==> config.mk <==
export PLATFORM = asap7
export DESIGN_NAME = keyboard_event_queue
export DESIGN_NICKNAME = d
export VERILOG_FILES = /design/src/rtl/keyboard_event_queue.sv
export SDC_FILE = /design/constraint.sdc
export NUM_CORES = 1
export LEC_CHECK = 0
export BUFFER_PORTS_ARGS = -buffer_cell BUFx2_ASAP7_75t_R
export CAP_MARGIN = 40
export CORE_AREA = 1 1 12.4 12.6
export CORNER = BC
export DETAILED_ROUTE_END_ITERATION = 10
export DIE_AREA = 0 0 13.4 13.6
export PLACE_DENSITY = 0.82
export SLEW_MARGIN = 30
export SYNTH_ARGS = -nofsm -noshare
export SYNTH_HDL_FRONTEND = slang
export SYNTH_SLANG_ARGS = --single-unit
==> constraint.sdc <==
# times in ps, capacitances in fF
create_clock -name i_clk -period 890 [get_ports i_clk]
set_input_delay 178 -clock i_clk [delete_from_list [all_inputs] [get_ports i_clk]]
set_output_delay 178 -clock i_clk [all_outputs]
set_load 10 [all_outputs]
==> src/rtl/keyboard_event_queue.sv <==
// Turns PS/2 scan bytes into {ext,brk,code} key events and queues them for READKEY.
// The head event is shown on registered outputs (show-ahead); a pop retires it.
module keyboard_event_queue #(
  parameter int DEPTH_LOG2 = 3,
  parameter int TIMEOUT    = 50000
) (
  input  logic                  i_clk,
  input  logic                  i_rst_n,
  input  logic                  i_scan_valid,
  input  logic [7:0]            i_scan_data,
  input  logic                  i_pop,
  input  logic                  i_clear_overflow,
  output logic [7:0]            o_key_status,
  output logic [7:0]            o_keycode,
  output logic [DEPTH_LOG2:0]   o_count
);

  localparam int DEPTH = 1 << DEPTH_LOG2;
  localparam int TW    = ($clog2(TIMEOUT) < 1) ? 1 : $clog2(TIMEOUT);

  localparam logic [1:0] S_IDLE    = 2'd0;
  localparam logic [1:0] S_EXT     = 2'd1;
  localparam logic [1:0] S_BRK     = 2'd2;
  localparam logic [1:0] S_EXT_BRK = 2'd3;

  logic [1:0]            r_state;
  logic [1:0]            w_state_nxt;
  logic [TW-1:0]         r_tmo;
  logic                  w_tmo_hit;
  logic                  w_push;
  logic [9:0]            w_push_data;
  logic                  w_ctrl_byte;

  logic [9:0]            r_mem [DEPTH];
  logic [DEPTH_LOG2-1:0] r_wr;
  logic [DEPTH_LOG2-1:0] r_rd;
  logic [DEPTH_LOG2:0]   r_count;
  logic                  r_ovf;
  logic                  w_full;
  logic                  w_pop_ok;
  logic                  w_push_ok;
  logic                  w_ovf_set;
  logic                  w_nonempty;
  logic [9:0]            w_head;
  logic [7:0]            r_key_status;
  logic [7:0]            r_keycode;

  // Keyboard control/ack bytes that never form an event when seen in IDLE
  assign w_ctrl_byte = (i_scan_data == 8'hAA) || (i_scan_data == 8'hFA) ||
                       (i_scan_data == 8'hFE) || (i_scan_data == 8'h00) ||
                       (i_scan_data == 8'hFF);
  assign w_tmo_hit   = (r_state != S_IDLE) && !i_scan_valid &&
                       (r_tmo == TW'(TIMEOUT - 1));

  always_comb begin
    w_state_nxt = r_state;
    w_push      = 1'b0;
    w_push_data = '0;
    if (i_scan_valid) begin
      case (r_state)
        S_IDLE: begin
          if (i_scan_data == 8'hE0)      w_state_nxt = S_EXT;
          else if (i_scan_data == 8'hF0) w_state_nxt = S_BRK;
          else if (!w_ctrl_byte) begin
            w_push      = 1'b1;
            w_push_data = {2'b00, i_scan_data};
          end
        end
        S_EXT: begin
          if (i_scan_data == 8'hF0)      w_state_nxt = S_EXT_BRK;
          else if (i_scan_data != 8'hE0) begin
            w_push      = 1'b1;
            w_push_data = {2'b10, i_scan_data};
            w_state_nxt = S_IDLE;
          end
        end
        S_BRK: begin
          w_push      = 1'b1;
          w_push_data = {2'b01, i_scan_data};
          w_state_nxt = S_IDLE;
        end
        default: begin
          w_push      = 1'b1;
          w_push_data = {2'b11, i_scan_data};
          w_state_nxt = S_IDLE;
        end
      endcase
    end else if (w_tmo_hit) begin
      w_state_nxt = S_IDLE;
    end
  end

  always_ff @(posedge i_clk or negedge i_rst_n) begin
    if (!i_rst_n) begin
      r_state <= S_IDLE;
      r_tmo   <= '0;
    end else begin
      r_state <= w_state_nxt;
      if (i_scan_valid || (r_state == S_IDLE) || w_tmo_hit) r_tmo <= '0;
      else                                                   r_tmo <= r_tmo + 1'b1;
    end
  end

  // A pop on a full FIFO frees a slot for a same-cycle push
  assign w_full     = (r_count == (DEPTH_LOG2+1)'(DEPTH));
  assign w_nonempty = (r_count != '0);
  assign w_pop_ok   = i_pop && w_nonempty;
  assign w_push_ok  = w_push && (!w_full || w_pop_ok);
  assign w_ovf_set  = w_push && w_full && !w_pop_ok;
  assign w_head     = r_mem[r_rd];

  always_ff @(posedge i_clk) begin
    if (w_push_ok) r_mem[r_wr] <= w_push_data;
  end

  always_ff @(posedge i_clk or negedge i_rst_n) begin
    if (!i_rst_n) begin
      r_wr         <= '0;
      r_rd         <= '0;
      r_count      <= '0;
      r_ovf        <= 1'b0;
      r_key_status <= 8'h00;
      r_keycode    <= 8'h00;
    end else begin
      if (w_push_ok) r_wr <= r_wr + 1'b1;
      if (w_pop_ok)  r_rd <= r_rd + 1'b1;
      case ({w_push_ok, w_pop_ok})
        2'b10:   r_count <= r_count + 1'b1;
        2'b01:   r_count <= r_count - 1'b1;
        default: r_count <= r_count;
      endcase
      if (w_ovf_set)             r_ovf <= 1'b1;
      else if (i_clear_overflow) r_ovf <= 1'b0;
      r_key_status <= {4'b0000, r_ovf, w_nonempty & w_head[9], w_nonempty,
                       w_nonempty & w_head[8]};
      r_keycode    <= w_nonempty ? w_head[7:0] : 8'h00;
    end
  end

  assign o_key_status = r_key_status;
  assign o_keycode    = r_keycode;
  assign o_count      = r_count;

endmodule
## Word level (Yosys, flattened, before mapping)

Memories as Yosys holds them, arrays and structs flattened.
Index checks and enable logic that the tools add are counted.

- Memories kept: 1
- Register bits: 41
- Bits in writable memories: 80

Memories:

| name | words | bits a word | read ports | clocked after memory_dff | wr ports | line | source |
|---|---|---|---|---|---|---|---|
| r_mem | 8 | 10 | 1 | 0 | 1 | 34 | `logic [9:0] r_mem [DEPTH];` |

- Equality and inequality tests: 15
- Bitwise gates (word level): 2
- Muxes and demuxes: 28
- Reduce and logical (&&, ||, !) cells: 24
- Add/subtract/negate cells: 5

Operators with widths:

| operator | number |
|---|---|
| $eq A8 B8 Y1 const B | 6 |
| $mux W8 | 4 |
| $mux W10 | 3 |
| $pmux W10 S3 | 1 |
| $add A16 B1 Y16 const B | 1 |
| $eq A16 B16 Y1 const B | 1 |
| $mux W16 | 1 |
| $mux W2 | 6 |
| $mux W1 | 10 |
| $logic_not A8 Y1 | 1 |
| $ne A4 B4 Y1 const B | 2 |
| $ne A8 B8 Y1 const B | 1 |
| $pmux W4 S2 | 1 |
| $reduce_bool A2 Y1 | 4 |
| $logic_or A1 B1 Y1 | 7 |
| $add A3 B1 Y3 const B | 2 |
| $logic_and A1 B1 Y1 | 6 |
| $add A4 B1 Y4 const B | 1 |
| $eq A2 B1 Y1 const B | 2 |
| $eq A2 B2 Y1 const B | 2 |
| $eq A4 B4 Y1 const B | 1 |
| $pmux W2 S2 | 1 |
| $reduce_bool A4 Y1 | 1 |
| $sub A4 B1 Y4 const B | 1 |
| other kinds (5) | 8 |

## Depth between registers and ports, before layout

Gate-level depths: netlist of run 1.

- Word-level depth: 13
- Gate-level depth with buffers: 11

## Least setup slack after synthesis of run 1

OpenSTA, ideal clock, no wires.

- Kind: input port to flip-flop
- Start: in i_scan_data[1]
- End: reg r_count[2], in the netlist o_count[2]
- Data required time: 875.3 ps
- Cell stages on the path: 11
- Buffers on the path: 2
- Path slack: 475.1 ps
- Data arrival time: 400.2 ps
- Cell sequence: OR4x1 -> OR3x1 -> OA211x2 -> BUFx3 -> BUFx4f -> NOR2x1 -> FAx1 -> INVx1 -> AND4x1 -> AO21x1 -> XNOR2x2

- Longest elaborated chain between the ends: 13
- Elaborated cells on any way between the ends: 24
- Classes of those cells: 9 x eq/ne; 8 x mux; 7 x reduce/logical

Ends and longest elaborated chain:

| what | line | source |
|---|---|---|
| start, declared | 10 | `input logic [7:0] i_scan_data,` |
| $eq A8 B8 Y1 | 49 | `assign w_ctrl_byte = (i_scan_data == 8'hAA) \|\| (i_scan_data == 8'hFA) \|\|` |
| $logic_or A1 B1 Y1 (2 in series) | 49 |  |
| $logic_or A1 B1 Y1 (2 in series) | 50 | `(i_scan_data == 8'hFE) \|\| (i_scan_data == 8'h00) \|\|` |
| $mux W1 | 64 | `else if (!w_ctrl_byte) begin` |
| $mux W1 | 63 | `else if (i_scan_data == 8'hF0) w_state_nxt = S_BRK;` |
| $mux W1 | 62 | `if (i_scan_data == 8'hE0) w_state_nxt = S_EXT;` |
| $pmux W1 S2 * | 60 | `case (r_state)` |
| $mux W1 * | 59 | `if (i_scan_valid) begin` |
| $logic_and A1 B1 Y1 * | 108 | `assign w_push_ok = w_push && (!w_full \|\| w_pop_ok);` |
| $eq A2 B1 Y1 or $eq A2 B2 Y1 (tied branches) | 127 | `case ({w_push_ok, w_pop_ok})` |
| $pmux W4 S2 or $reduce_bool A2 Y1 (tied branches) | -- |  |
| end signal, assigned | 128 | `2'b10: r_count <= r_count + 1'b1;` |
| end signal, assigned | 129 | `2'b01: r_count <= r_count - 1'b1;` |
| end signal, assigned | 130 | `default: r_count <= r_count;` |
| end, declared | 37 | `logic [DEPTH_LOG2:0] r_count;` |

Every way passes the cells marked *; elsewhere a longest branch is shown, timed or not.
A chain may end at the register's enable or synchronous reset.

## Worst setup path after layout of run 1

Same ends and word-level chain as after synthesis.

==> results of run 1 <==
[kinds of logic after synthesis]
kind of cell    after synthesis
simple gates                237
compound gates              137
flops                       121
buf+inv                     113
xor+xnor                     10
other cells                   2
fa+ha+maj                     1
[power by group]
part           switching, W  total (W)  internal, W
clock network     0.0000832   0.000260     0.000177
registers         0.0000733   0.000408     0.000334
logic              0.000209   0.000412     0.000202
[metal layers]
metal / global-route usage (%) / up-vias
M6: 0 / 0
M7: 0 / -
M5: 3.15 / 0
M2: 21.5 / 2891
M3: 21.6 / 277
M1: - / 2112
M4: 2.90 / 42
[critical path, stage by stage]
cell	delay, ps
BUFx2_ASAP7_75t_R	13
OR4x1_ASAP7_75t_R	37
OR3x1_ASAP7_75t_R	26
OA211x2_ASAP7_75t_R	42
NOR2x1_ASAP7_75t_R	29
FAx1_ASAP7_75t_R	24
INVx1_ASAP7_75t_R	10
AND4x1_ASAP7_75t_R	21
AO21x1_ASAP7_75t_R	13
XNOR2x2_ASAP7_75t_R	21
[registers in the layout, summed over array words and instances (netlist names)]
name          flops
o_count           4
o_key_status      4
o_keycode         8
r_mem            80
r_ovf             1
r_rd              3
r_state           2
r_tmo            16
r_wr              3
[cells in the final DEF, fill, tap and decap left out, types with 4 or more instances in the layout]
cell                     count
INVx1_ASAP7_75t_R           73
NOR2x1_ASAP7_75t_R          84
OA211x2_ASAP7_75t_R         41
TIELOx1_ASAP7_75t_R          4
BUFx12_ASAP7_75t_R           7
AND4x1_ASAP7_75t_R           7
TIEHIx1_ASAP7_75t_R         41
OR5x1_ASAP7_75t_R            4
AND3x1_ASAP7_75t_R          27
BUFx2_ASAP7_75t_R           31
BUFx10_ASAP7_75t_R          16
NAND2x1_ASAP7_75t_R         55
AO21x1_ASAP7_75t_R          82
OR3x1_ASAP7_75t_R           25
XNOR2x2_ASAP7_75t_R          6
DFFHQNx1_ASAP7_75t_R        80
DFFASRHQNx1_ASAP7_75t_R     41
AND5x1_ASAP7_75t_R           7
AND2x2_ASAP7_75t_R          14
[worst max path at each step]
| stage | start | endpoint | depth (start not counted) |
|---|---|---|---|
| after floorplan | i_scan_data[1] | o_count[2] | 11 |
| after detailed placement | i_scan_data[1] | o_count[2] | 10 |
| after global routing | i_scan_data[1] | o_count[2] | 10 |
| after global placement | i_scan_data[1] | o_count[2] | 10 |
| final | i_scan_data[1] | o_count[2] | 10 |
| after CTS | i_scan_data[1] | o_count[2] | 10 |
[through the flow]
step                      util [%]  hold WS, ps  area, um2  power (W)
after detailed placement      66.7         37.5       85.8   0.000822
after global routing          71.4         39.0       91.8    0.00111
after floorplan                  -         36.0       84.2   0.000776
after global placement        66.7         36.8       85.8   0.000815
final                         71.4         38.1       91.8    0.00108
after CTS                     71.3         38.1       91.7    0.00108
[cell type report]
| class | instances | area (um2) |
|---|---|---|
| tie cells | 45 | 1.97 |
| inverters | 73 | 3.19 |
| repair buffers | 30 | 2.27 |
| fillers | 611 | 36.8 |
| flip-flops and latches | 121 | 38.9 |
| multi-input cells | 385 | 37.2 |
| clock inverters | 2 | 0.160 |
| well taps | 84 | 2.45 |
| clock buffers | 30 | 5.69 |
==> flow_results.xml, run 1 <==
<?xml version="1.0" encoding="UTF-8"?>
<metrics>
  <group name="status">
    <metric name="outcome" unit="">completed</metric>
  </group>
  <group name="clock_network">
    <metric name="clk-insertion-delay-late" unit="ps">63</metric>
    <metric name="tritoncts" unit="">built</metric>
    <metric name="clock_tree_buffer_depth" unit="">2</metric>
    <metric name="clock-sinks" unit="">121</metric>
    <metric name="number_of_h_tree_levels" unit="">4</metric>
    <metric name="clkSlewWorstSetupHoldPaths" unit="ps">10</metric>
    <metric name="cts.root.buffer_cell" unit="">BUFx4_ASAP7_75t_R</metric>
    <metric name="post_cts.repair.setup_buffers" unit="">0</metric>
    <metric name="cts_buffers" unit="">17</metric>
    <metric name="cts.repair.resized" unit="">0</metric>
    <metric name="ctsHoldBuffers" unit="">0</metric>
  </group>
  <group name="global_routing">
    <metric name="track_usage" unit="%">10.1</metric>
    <metric name="largest_net_degree_at_the_start_of_global_routing" unit="">57</metric>
    <metric name="first_global_vias" unit="">4891</metric>
    <metric name="grt_pass1_wl" unit="mm">2.30</metric>
    <metric name="global_route.overflow_total" unit="">0</metric>
  </group>
  <group name="worst_hold_path">
    <metric name="hp-start" unit="">r_ovf</metric>
    <metric name="min_delay_path_depth" unit="">1</metric>
    <metric name="worst_hold_check_path_type" unit="">reg -&gt; reg</metric>
    <metric name="hold_end" unit="">o_key_status[3]</metric>
  </group>
  <group name="worst_setup_path">
    <metric name="required" unit="ps">935</metric>
    <metric name="reg2reg_to" unit="">r_mem[0][3]</metric>
    <metric name="reg2reg_depth" unit="">6</metric>
    <metric name="timing.reg2reg.setup_slack" unit="ps">608</metric>
    <metric name="critPathArrivalTime" unit="ps">418</metric>
    <metric name="cp-start-kind" unit="">input port</metric>
    <metric name="timing.critical_path.to_type" unit="">register</metric>
    <metric name="timing_worst_setup_path_type" unit="">in -&gt; reg</metric>
    <metric name="cp_max_fo" unit="">18</metric>
    <metric name="regToRegStartpoint" unit="">r_state[0]</metric>
  </group>
  <group name="floorplanning">
    <metric name="floorplan.initialDensity" unit="%">64.0</metric>
    <metric name="floorplan.io_pins" unit="">33</metric>
    <metric name="core_region" unit="um2">129</metric>
    <metric name="rows" unit="">42</metric>
    <metric name="die_y" unit="um">13.6</metric>
    <metric name="design.die.area" unit="um2">182</metric>
    <metric name="dieWidth" unit="um">13.4</metric>
  </group>
  <group name="sta">
    <metric name="layout_min_cycle_time" unit="ps">374</metric>
    <metric name="final_critical_path_setup_slack" unit="ps">516</metric>
    <metric name="tightestPinTransition" unit="ps">151</metric>
    <metric name="rsz0062_at_grt" unit="">false</metric>
    <metric name="setup-tns-final" unit="ps">0</metric>
    <metric name="timing.final.setup_violations" unit="">0</metric>
    <metric name="fmaxAchievable" unit="GHz">2.68</metric>
    <metric name="timing.final.crit_share" unit="%">42.0</metric>
    <metric name="hold_violations" unit="">0</metric>
    <metric name="timing_max_transition_violations_final" unit="">0</metric>
    <metric name="timing.clock.skew" unit="ps">5.54</metric>
    <metric name="slew_headroom" unit="%">52.7</metric>
  </group>
  <group name="logic_synthesis">
    <metric name="adder_cell_fraction_of_synth_area" unit="%">0.248</metric>
    <metric name="yosys.area_share.xor_xnor" unit="%">1.97</metric>
    <metric name="yosysUniqueCellTypes" unit="">36</metric>
    <metric name="synth_comb_area_leader" unit="">simple AND/OR/NAND/NOR gates</metric>
    <metric name="post_synth_instance_area" unit="um2">82.3</metric>
    <metric name="synth.most_common_cell" unit="">NOR2x1_ASAP7_75t_R</metric>
    <metric name="yosys_most_used_dff" unit="">DFFHQNx1_ASAP7_75t_R</metric>
    <metric name="synthDominantAreaCellType" unit="">DFFHQNx1_ASAP7_75t_R</metric>
    <metric name="simple_gate_portion_of_the_synthesized_area" unit="%">26.2</metric>
    <metric name="syn_avg_cell_area" unit="um2">0.133</metric>
    <metric name="synth_compound_area_share" unit="%">16.7</metric>
    <metric name="yosysWarnings" unit="">1</metric>
    <metric name="post_synth_inst_count" unit="">621</metric>
    <metric name="asyncSetResetFlopFracSynth" unit="%">33.9</metric>
    <metric name="synth.top_cells.by_area" unit="">DFFHQNx1_ASAP7_75t_R, DFFASRHQNx1_ASAP7_75t_R, NOR2x1_ASAP7_75t_R</metric>
    <metric name="synth_largest_type_area_fraction" unit="%">28.3</metric>
    <metric name="synth.cells.most_frequent" unit="">NOR2x1_ASAP7_75t_R, AO21x1_ASAP7_75t_R, DFFHQNx1_ASAP7_75t_R</metric>
    <metric name="register_bit_count_reported_by_yosys" unit="">121</metric>
    <metric name="share_of_the_yosys_chip_area_belonging_to_registers" unit="%">47.2</metric>
  </group>
  <group name="detailed_routing">
    <metric name="finalWirelength" unit="mm">1.43</metric>
    <metric name="wire_length_on_m3" unit="um">753</metric>
    <metric name="wl_per_cell" unit="um">1.85</metric>
    <metric name="via_per_inst" unit="">6.91</metric>
    <metric name="route.vias.total" unit="">5322</metric>
    <metric name="drt_pre_antenna_iters" unit="">4</metric>
    <metric name="wl_m2" unit="um">532</metric>
    <metric name="highest_layer" unit="">M5</metric>
    <metric name="drtAntennaViolNets" unit="">0</metric>
    <metric name="drc" unit="">0</metric>
    <metric name="wl_m4" unit="um">107</metric>
    <metric name="detailedRoute.firstIterationViolations" unit="">104</metric>
  </group>
  <group name="power_and_ir_drop">
    <metric name="vdd_drop_max" unit="V">0.00360</metric>
    <metric name="power_leakage" unit="nW">52.3</metric>
    <metric name="p_per_area" unit="nW/um2">11800</metric>
  </group>
  <group name="layout">
    <metric name="fin_cells" unit="">770</metric>
    <metric name="synthToLayoutAreaGrowth" unit="%">11.5</metric>
    <metric name="numnets_final" unit="">687</metric>
    <metric name="antenna_cells" unit="">0</metric>
    <metric name="post_route_cells_drive_above_1_share" unit="%">19.8</metric>
  </group>
  <group name="run">
    <metric name="max-cap-violations" unit="">0</metric>
  </group>
  <group name="placed_design">
    <metric name="gp_congestion" unit="">0.542</metric>
    <metric name="port_buffers" unit="">28</metric>
    <metric name="pre_cts_slack" unit="ps">462</metric>
    <metric name="dpl.hpwl" unit="um">920</metric>
    <metric name="placed_cells" unit="">737</metric>
  </group>
</metrics>
Note: power is estimated with default switching activity, not from simulation.
==> run 2: changes to the inputs <==
--- a/config.mk
+++ b/config.mk
@@ -5,13 +5,14 @@
 export SDC_FILE = /design/constraint.sdc
 export NUM_CORES = 1
 export LEC_CHECK = 0
+export ABC_AREA = 1
 export BUFFER_PORTS_ARGS = -buffer_cell BUFx2_ASAP7_75t_R
 export CAP_MARGIN = 40
-export CORE_AREA = 1 1 12.4 12.6
+export CORE_AREA = 1 1 13.3 13.5
 export CORNER = BC
 export DETAILED_ROUTE_END_ITERATION = 10
-export DIE_AREA = 0 0 13.4 13.6
-export PLACE_DENSITY = 0.82
+export DIE_AREA = 0 0 14.3 14.5
+export PLACE_DENSITY = 0.77
 export SLEW_MARGIN = 30
 export SYNTH_ARGS = -nofsm -noshare
 export SYNTH_HDL_FRONTEND = slang
==> constraint.sdc (replaced) <==
# times in ps, capacitances in fF
create_clock -name i_clk -period 360 [get_ports i_clk]
set_input_delay 72 -clock i_clk [delete_from_list [all_inputs] [get_ports i_clk]]
set_output_delay 72 -clock i_clk [all_outputs]
set_load 10 [all_outputs]
==> flow_results.xml, run 2 <==
<?xml version="1.0" encoding="UTF-8"?>
<metrics>
  <group name="status">
    <metric name="outcome" unit="">completed</metric>
  </group>
  <group name="detailed_routing">
    <metric name="drt_pre_antenna_iters" unit="">4</metric>
    <metric name="wl_per_cell" unit="um">1.92</metric>
    <metric name="via_per_inst" unit="">7.01</metric>
    <metric name="wl_m4" unit="um">107</metric>
    <metric name="finalWirelength" unit="mm">1.59</metric>
    <metric name="detailedRoute.firstIterationViolations" unit="">178</metric>
    <metric name="drc" unit="">0</metric>
    <metric name="drtAntennaViolNets" unit="">0</metric>
    <metric name="wire_length_on_m3" unit="um">833</metric>
    <metric name="wl_m2" unit="um">606</metric>
    <metric name="route.vias.total" unit="">5794</metric>
  </group>
  <group name="power_and_ir_drop">
    <metric name="report.power.total" unit="W">0.00265</metric>
    <metric name="power_leakage" unit="nW">50.2</metric>
    <metric name="p_per_area" unit="nW/um2">26900</metric>
    <metric name="vdd_drop_max" unit="V">0.00705</metric>
  </group>
  <group name="clock_network">
    <metric name="tritoncts" unit="">built</metric>
    <metric name="clkSlewWorstSetupHoldPaths" unit="ps">11</metric>
    <metric name="clk-insertion-delay-late" unit="ps">63</metric>
    <metric name="number_of_h_tree_levels" unit="">4</metric>
    <metric name="cts.root.buffer_cell" unit="">BUFx4_ASAP7_75t_R</metric>
    <metric name="post_cts.repair.setup_buffers" unit="">0</metric>
    <metric name="cts.repair.resized" unit="">0</metric>
    <metric name="cts_buffers" unit="">17</metric>
    <metric name="clock-sinks" unit="">121</metric>
    <metric name="ctsHoldBuffers" unit="">0</metric>
    <metric name="clock_tree_buffer_depth" unit="">2</metric>
  </group>
  <group name="floorplanning">
    <metric name="core_region" unit="um2">152</metric>
    <metric name="floorplan.io_pins" unit="">33</metric>
    <metric name="floorplan.initialDensity" unit="%">58.8</metric>
    <metric name="dieWidth" unit="um">14.3</metric>
    <metric name="die_y" unit="um">14.5</metric>
    <metric name="design.die.area" unit="um2">207</metric>
    <metric name="rows" unit="">46</metric>
  </group>
  <group name="global_routing">
    <metric name="top_usage_layer" unit="">M2</metric>
    <metric name="grt_use_m4" unit="%">2.32</metric>
    <metric name="globalRoutem3Util" unit="%">20.4</metric>
    <metric name="global_route.overflow_total" unit="">0</metric>
    <metric name="grt_use_m2" unit="%">21.8</metric>
    <metric name="largest_net_degree_at_the_start_of_global_routing" unit="">42</metric>
    <metric name="track_usage" unit="%">9.77</metric>
    <metric name="grt_pass1_wl" unit="mm">2.61</metric>
    <metric name="first_global_vias" unit="">5478</metric>
  </group>
  <group name="placed_design">
    <metric name="placed_cells" unit="">794</metric>
    <metric name="port_buffers" unit="">28</metric>
    <metric name="dpl.hpwl" unit="mm">1.14</metric>
    <metric name="gp_congestion" unit="">0.580</metric>
  </group>
  <group name="logic_synthesis">
    <metric name="synth.top_cells.by_area" unit="">DFFHQNx1_ASAP7_75t_R, DFFASRHQNx1_ASAP7_75t_R, OAI21x1_ASAP7_75t_R</metric>
    <metric name="synth_compound_area_share" unit="%">27.7</metric>
    <metric name="yosysWarnings" unit="">1</metric>
    <metric name="synth_comb_area_leader" unit="">compound AO/OA/AOI/OAI gates</metric>
    <metric name="synth_largest_type_area_fraction" unit="%">26.1</metric>
    <metric name="post_synth_instance_area" unit="um2">89.5</metric>
    <metric name="yosysUniqueCellTypes" unit="">37</metric>
    <metric name="simple_gate_portion_of_the_synthesized_area" unit="%">18.6</metric>
    <metric name="yosys_most_used_dff" unit="">DFFHQNx1_ASAP7_75t_R</metric>
    <metric name="post_synth_inst_count" unit="">658</metric>
    <metric name="share_of_the_yosys_chip_area_belonging_to_registers" unit="%">43.4</metric>
    <metric name="asyncSetResetFlopFracSynth" unit="%">33.9</metric>
    <metric name="register_bit_count_reported_by_yosys" unit="">121</metric>
    <metric name="synth.cells.most_frequent" unit="">INVx1_ASAP7_75t_R, DFFHQNx1_ASAP7_75t_R, AO21x1_ASAP7_75t_R, OAI21x1_ASAP7_75t_R, NAND2x1_ASAP7_75t_R</metric>
    <metric name="syn_avg_cell_area" unit="um2">0.136</metric>
    <metric name="adder_cell_fraction_of_synth_area" unit="%">0.228</metric>
    <metric name="synthDominantAreaCellType" unit="">DFFHQNx1_ASAP7_75t_R</metric>
    <metric name="synth.most_common_cell" unit="">INVx1_ASAP7_75t_R</metric>
    <metric name="yosys.area_share.xor_xnor" unit="%">1.79</metric>
  </group>
  <group name="worst_setup_path">
    <metric name="timing.critical_path.to_type" unit="">register</metric>
    <metric name="regToRegStartpoint" unit="">o_count[0]</metric>
    <metric name="critPathArrivalTime" unit="ps">324</metric>
    <metric name="worst_path_max_delay_cell" unit="">NAND2x2_ASAP7_75t_R</metric>
    <metric name="reg2reg_to" unit="">r_mem[6][8]</metric>
    <metric name="crit_path_cell_trace" unit="">INVx2, OR5x1, NAND3x2, NOR2x2, NAND2x2, NAND2x2, OAI21x1</metric>
    <metric name="required" unit="ps">407</metric>
    <metric name="cp_slowest_stage_delay" unit="ps">64</metric>
    <metric name="cp_max_fo" unit="">20</metric>
    <metric name="cp-start-kind" unit="">register</metric>
    <metric name="most_numerous_cell_on_the_critical_path" unit="">NAND2x2_ASAP7_75t_R</metric>
    <metric name="timing_worst_setup_path_type" unit="">reg -&gt; reg</metric>
    <metric name="timing.critical_path.max_delay_family" unit="">simple AND/OR/NAND/NOR gates</metric>
    <metric name="critical_path_buf_inv_count" unit="">1</metric>
    <metric name="timing.reg2reg.setup_slack" unit="ps">83</metric>
    <metric name="reg2reg_depth" unit="">7</metric>
  </group>
  <group name="sta">
    <metric name="setup-tns-final" unit="ps">0</metric>
    <metric name="timing.final.crit_share" unit="%">76.9</metric>
    <metric name="timing.final.setup_violations" unit="">0</metric>
    <metric name="tightestPinTransition" unit="ps">145</metric>
    <metric name="hold_violations" unit="">0</metric>
    <metric name="layout_min_cycle_time" unit="ps">277</metric>
    <metric name="rsz0062_at_grt" unit="">false</metric>
    <metric name="timing.clock.skew" unit="ps">4.62</metric>
    <metric name="timing_max_transition_violations_final" unit="">0</metric>
    <metric name="slew_headroom" unit="%">54.6</metric>
    <metric name="fmaxAchievable" unit="GHz">3.61</metric>
  </group>
  <group name="worst_hold_path">
    <metric name="min_delay_path_depth" unit="">2</metric>
    <metric name="worst_hold_check_path_type" unit="">in -&gt; reg</metric>
    <metric name="hp-start" unit="">i_clear_overflow</metric>
    <metric name="hold_end" unit="">r_ovf</metric>
  </group>
  <group name="run">
    <metric name="max-cap-violations" unit="">0</metric>
  </group>
  <group name="layout">
    <metric name="largest_register_ffs" unit="">80</metric>
    <metric name="antenna_cells" unit="">0</metric>
    <metric name="numnets_final" unit="">735</metric>
    <metric name="synthToLayoutAreaGrowth" unit="%">10.1</metric>
    <metric name="layout.cells.most_common" unit="">INVx1_ASAP7_75t_R</metric>
    <metric name="registers.top_by_ff_count" unit="">r_mem</metric>
    <metric name="mostFrequentLayoutCells" unit="">INVx1_ASAP7_75t_R, DFFHQNx1_ASAP7_75t_R, AO21x1_ASAP7_75t_R, OAI21x1_ASAP7_75t_R, NAND2x1_ASAP7_75t_R</metric>
    <metric name="post_route_cells_drive_above_1_share" unit="%">20.0</metric>
    <metric name="fin_cells" unit="">826</metric>
  </group>
</metrics>
[run 2: cell count changes in the layout (fill, tap and decap cells not counted), sizes merged, moves of 23 or more]
cell / previous run / this run
NOR2: 84 / 38
INV: 75 / 112
NAND2: 55 / 78
OAI21: 3 / 79
OA211: 41 / 4
OR3: 28 / 2
OA21: 1 / 29
[run 2: worst reg2reg max path: cells and delay by family (launching register included)]
family                 cells  stage delay [ps]
AOI/OAI and AO/OA          1                8
buffers and inverters      1               14
DFF                        1               45
and+or+nand+nor            5              195
[run 2: metrics by stage]
step / hold WS [ps] / worst slack (ps) / util (%) / cell area (um2)
after CTS: 14.4 / 84.1 / 64.7 / 98.5
after global routing: 12.2 / 72.3 / 64.7 / 98.5
after floorplan: 36.7 / 104 / - / 91.4
after detailed placement: 38.4 / 44.4 / 61.6 / 93.7
after global placement: 37.0 / 50.6 / 61.6 / 93.7
final: 15.1 / 83.1 / 64.7 / 98.5
[run 2: power breakdown]
group | internal [W] | switching [W]
Sequential | 0.000823 | 0.000137
Clock | 0.000316 | 0.000221
Combinational | 0.000463 | 0.000688
[run 2: kinds of logic (layout without fill, tap and decap cells)]
| group | count (synthesis) | count (layout) |
|---|---|---|
| AO/OA/AOI/OAI | 226 | 226 |
| XOR/XNOR | 10 | 10 |
| adder cells (fa/ha/maj) | 1 | 1 |
| buffers and inverters | 133 | 166 |
| flip-flops | 121 | 121 |
| other | 2 | 45 |
| AND/OR/NAND/NOR | 165 | 165 |
[run 2: layout make-up]
cell class                      count  area, um2
Inverter                          102       4.55
Timing Repair Buffer               32       2.39
Sequential cell                   121       38.9
Clock inverter                     10      0.816
Tap cell                           92       2.68
Clock buffer                       22       3.98
Fill cell                         791       53.7
Tie cell                           45       1.97
Multi-Input combinational cell    402       43.3
[run 2: worst max path at each step]
stage	depth (start not counted)	start	endpoint
4_1_cts	7	o_count[0]	r_mem[6][8]
5_1_grt	7	o_count[0]	r_mem[6][2]
2_1_floorplan	8	i_scan_valid	r_mem[2][8]
6_report	7	o_count[0]	r_mem[6][8]
3_3_place_gp	11	i_scan_data[7]	r_mem[6][9]
3_5_place_dp	11	i_scan_data[7]	r_mem[6][2]
[run 2: routing by layer]
| layer | up-vias | part of all wire [%] |
|---|---|---|
| M7 | - | 0 |
| M1 | 2250 | - |
| M6 | 0 | 0 |
| M3 | 264 | 52 |
| M5 | 0 | 2.6 |
| M4 | 43 | 6.7 |
| M2 | 3237 | 38 |
==> run 3: changes to the inputs <==
==> constraint.sdc (replaced) <==
# times in ps, capacitances in fF
create_clock -name i_clk -period 287 [get_ports i_clk]
set_input_delay 57.4 -clock i_clk [delete_from_list [all_inputs] [get_ports i_clk]]
set_output_delay 57.4 -clock i_clk [all_outputs]
set_load 10 [all_outputs]
==> flow_results.xml, run 3 (same netlist as run 2, synthesis figures left out) <==
<?xml version="1.0" encoding="UTF-8"?>
<metrics>
  <group name="worst_setup_path">
    <metric name="startpoint" unit="">r_tmo[0]</metric>
    <metric name="regToRegStartpoint" unit="">r_tmo[0]</metric>
    <metric name="timing.critical_path.to_type" unit="">register</metric>
    <metric name="cp-start-kind" unit="">register</metric>
    <metric name="timing_worst_setup_path_type" unit="">reg -&gt; reg</metric>
    <metric name="required" unit="ps">332</metric>
    <metric name="critPathArrivalTime" unit="ps">307</metric>
    <metric name="cp_max_fo" unit="">4</metric>
  </group>
  <group name="detailed_routing">
    <metric name="finalWirelength" unit="mm">1.61</metric>
    <metric name="route.vias.total" unit="">5845</metric>
    <metric name="detailedRoute.firstIterationViolations" unit="">157</metric>
    <metric name="wl_per_cell" unit="um">1.91</metric>
    <metric name="via_per_inst" unit="">6.96</metric>
    <metric name="drtAntennaViolNets" unit="">0</metric>
    <metric name="drc" unit="">0</metric>
    <metric name="drt_pre_antenna_iters" unit="">4</metric>
  </group>
  <group name="sta">
    <metric name="layout_min_cycle_time" unit="ps">262</metric>
    <metric name="tightestPinTransition" unit="ps">151</metric>
    <metric name="timing.clock.skew" unit="ps">5.22</metric>
    <metric name="final_critical_path_setup_slack" unit="ps">25.2</metric>
    <metric name="timing.final.setup_violations" unit="">0</metric>
    <metric name="timing_max_transition_violations_final" unit="">0</metric>
    <metric name="fmaxAchievable" unit="GHz">3.82</metric>
    <metric name="hold_violations" unit="">0</metric>
    <metric name="slew_headroom" unit="%">52.7</metric>
    <metric name="setup-tns-final" unit="ps">0</metric>
    <metric name="timing.final.crit_share" unit="%">91.2</metric>
    <metric name="rsz0062_at_grt" unit="">false</metric>
  </group>
  <group name="layout">
    <metric name="mostFrequentLayoutCells" unit="">INVx1_ASAP7_75t_R, DFFHQNx1_ASAP7_75t_R, AO21x1_ASAP7_75t_R, OAI21x1_ASAP7_75t_R, NAND2x1_ASAP7_75t_R</metric>
    <metric name="registers.top_by_ff_count" unit="">r_mem</metric>
    <metric name="layout.cells.most_common" unit="">INVx1_ASAP7_75t_R</metric>
    <metric name="numnets_final" unit="">749</metric>
    <metric name="antenna_cells" unit="">0</metric>
    <metric name="largest_register_ffs" unit="">80</metric>
    <metric name="final_core_utilization" unit="%">65.7</metric>
    <metric name="post_route_cells_drive_above_1_share" unit="%">21.5</metric>
    <metric name="synthToLayoutAreaGrowth" unit="%">11.7</metric>
  </group>
  <group name="global_routing">
    <metric name="grt_pass1_wl" unit="mm">2.65</metric>
    <metric name="track_usage" unit="%">10.0</metric>
    <metric name="largest_net_degree_at_the_start_of_global_routing" unit="">42</metric>
    <metric name="first_global_vias" unit="">5587</metric>
    <metric name="global_route.overflow_total" unit="">0</metric>
  </group>
  <group name="clock_network">
    <metric name="cts.root.buffer_cell" unit="">BUFx4_ASAP7_75t_R</metric>
    <metric name="clock-sinks" unit="">121</metric>
    <metric name="cts_buffers" unit="">17</metric>
    <metric name="cts.repair.resized" unit="">0</metric>
    <metric name="clk-insertion-delay-late" unit="ps">63</metric>
    <metric name="tritoncts" unit="">built</metric>
    <metric name="number_of_h_tree_levels" unit="">4</metric>
    <metric name="clock_tree_buffer_depth" unit="">2</metric>
    <metric name="clkSlewWorstSetupHoldPaths" unit="ps">10</metric>
  </group>
  <group name="run">
    <metric name="max-cap-violations" unit="">0</metric>
  </group>
  <group name="power_and_ir_drop">
    <metric name="share_clk_of_total_power" unit="%">20.3</metric>
    <metric name="p_int" unit="W">0.00206</metric>
    <metric name="p_per_area" unit="nW/um2">33600</metric>
    <metric name="vdd_drop_max" unit="V">0.00788</metric>
    <metric name="power_leakage" unit="nW">51.9</metric>
    <metric name="power_switching" unit="W">0.00130</metric>
    <metric name="p_sw_share" unit="%">38.8</metric>
    <metric name="share_comb_of_total_power" unit="%">43.6</metric>
    <metric name="seqPwrFrac" unit="%">36.1</metric>
  </group>
  <group name="floorplanning">
    <metric name="core_region" unit="um2">152</metric>
    <metric name="floorplan.io_pins" unit="">33</metric>
    <metric name="dieWidth" unit="um">14.3</metric>
    <metric name="rows" unit="">46</metric>
    <metric name="design.die.area" unit="um2">207</metric>
    <metric name="die_y" unit="um">14.5</metric>
    <metric name="floorplan.initialDensity" unit="%">58.8</metric>
  </group>
  <group name="worst_hold_path">
    <metric name="worst_hold_check_path_type" unit="">in -&gt; reg</metric>
    <metric name="hp-start" unit="">i_clear_overflow</metric>
  </group>
  <group name="placed_design">
    <metric name="dpl.hpwl" unit="mm">1.17</metric>
    <metric name="gp_congestion" unit="">0.568</metric>
    <metric name="port_buffers" unit="">28</metric>
    <metric name="pre_cts_slack" unit="ps">5.36</metric>
  </group>
  <group name="status">
    <metric name="outcome" unit="">completed</metric>
  </group>
</metrics>
==> run 3: cell count changes in the layout (fill, tap and decap cells not counted), sizes merged <==
cell and change:
BUF +18, INV -4
==> run 3: power groups by stage <==
stage          logic, W  clock network [W]  registers, W
6_report        0.00146           0.000684       0.00121
3_5_place_dp    0.00146                  0       0.00123
4_1_cts         0.00146           0.000689       0.00121
5_1_grt         0.00153           0.000712       0.00123
2_1_floorplan   0.00133                  0       0.00117
3_3_place_gp    0.00144                  0       0.00123
==> run 3: layer usage <==
metal / global-route usage (%) / wire length, um / up-vias
M1: - / - / 2278
M2: 21.2 / 601 / 3235
M3: 21.7 / 846 / 292
M4: 2.74 / 118 / 40
M5: 2.81 / 40 / 0
M6: 0 / 0 / 0
M7: 0 / 0 / -
==> run 3: cell type report <==
class                   count  area [um2]
well taps                  92        2.68
flip-flops and latches    121        38.9
fillers                   776        52.3
inverters                 102        4.55
repair buffers             46        3.72
clock inverters             6       0.496
clock buffers              26        4.39
multi-input cells         402        43.3
tie cells                  45        1.97
==> run 3: stage by stage <==
step / std cells / hold WS (ps) / instance area, um2 / total power, W
2_1_floorplan: 701 / 36.7 / 91.4 / 0.00250
3_3_place_gp: 807 / 37.4 / 95.0 / 0.00267
3_5_place_dp: 807 / 37.5 / 95.0 / 0.00269
4_1_cts: 840 / 11.4 / 100 / 0.00337
5_1_grt: 840 / 8.50 / 100 / 0.00347
6_report: 840 / 11.8 / 100 / 0.00336
==> run 3: worst paths after layout <==
| check | end | slack, ps | depth (start not counted) |
|---|---|---|---|
| max reg2reg | r_tmo[12] | 25 | 13 |
| min | r_ovf | 12 | 3 |
| min reg2reg | o_key_status[3] | 39 | 1 |
| min in group asynchronous | r_tmo[1] | 23 | 1 |
| max in group asynchronous | o_key_status[2] | 235 | 1 |
| max | r_tmo[12] | 25 | 13 |
==> run 3: critical path, cell delays in order, from the launching register on <==
cell	delay [ps]
DFFASRHQNx1_ASAP7_75t_R	49
NOR2x1_ASAP7_75t_R	18
AND2x2_ASAP7_75t_R	21
NAND2x1_ASAP7_75t_R	12
NOR2x1_ASAP7_75t_R	10
NAND2x1_ASAP7_75t_R	19
NOR2x1_ASAP7_75t_R	17
NAND2x1_ASAP7_75t_R	19
NOR2x1_ASAP7_75t_R	17
NAND2x1_ASAP7_75t_R	19
INVx1_ASAP7_75t_R	10
NAND2x1_ASAP7_75t_R	13
NAND2x1_ASAP7_75t_R	9
NOR2x1_ASAP7_75t_R	9
==> run 3: repair_timing <==
| action | in CTS | in global routing |
|---|---|---|
| setup buffers | 0 | 0 |
| setup endpoints to repair | 0 | 0 |
| hold buffers | 1 | 0 |
| endpoints found under the hold margin | 1 | 0 |
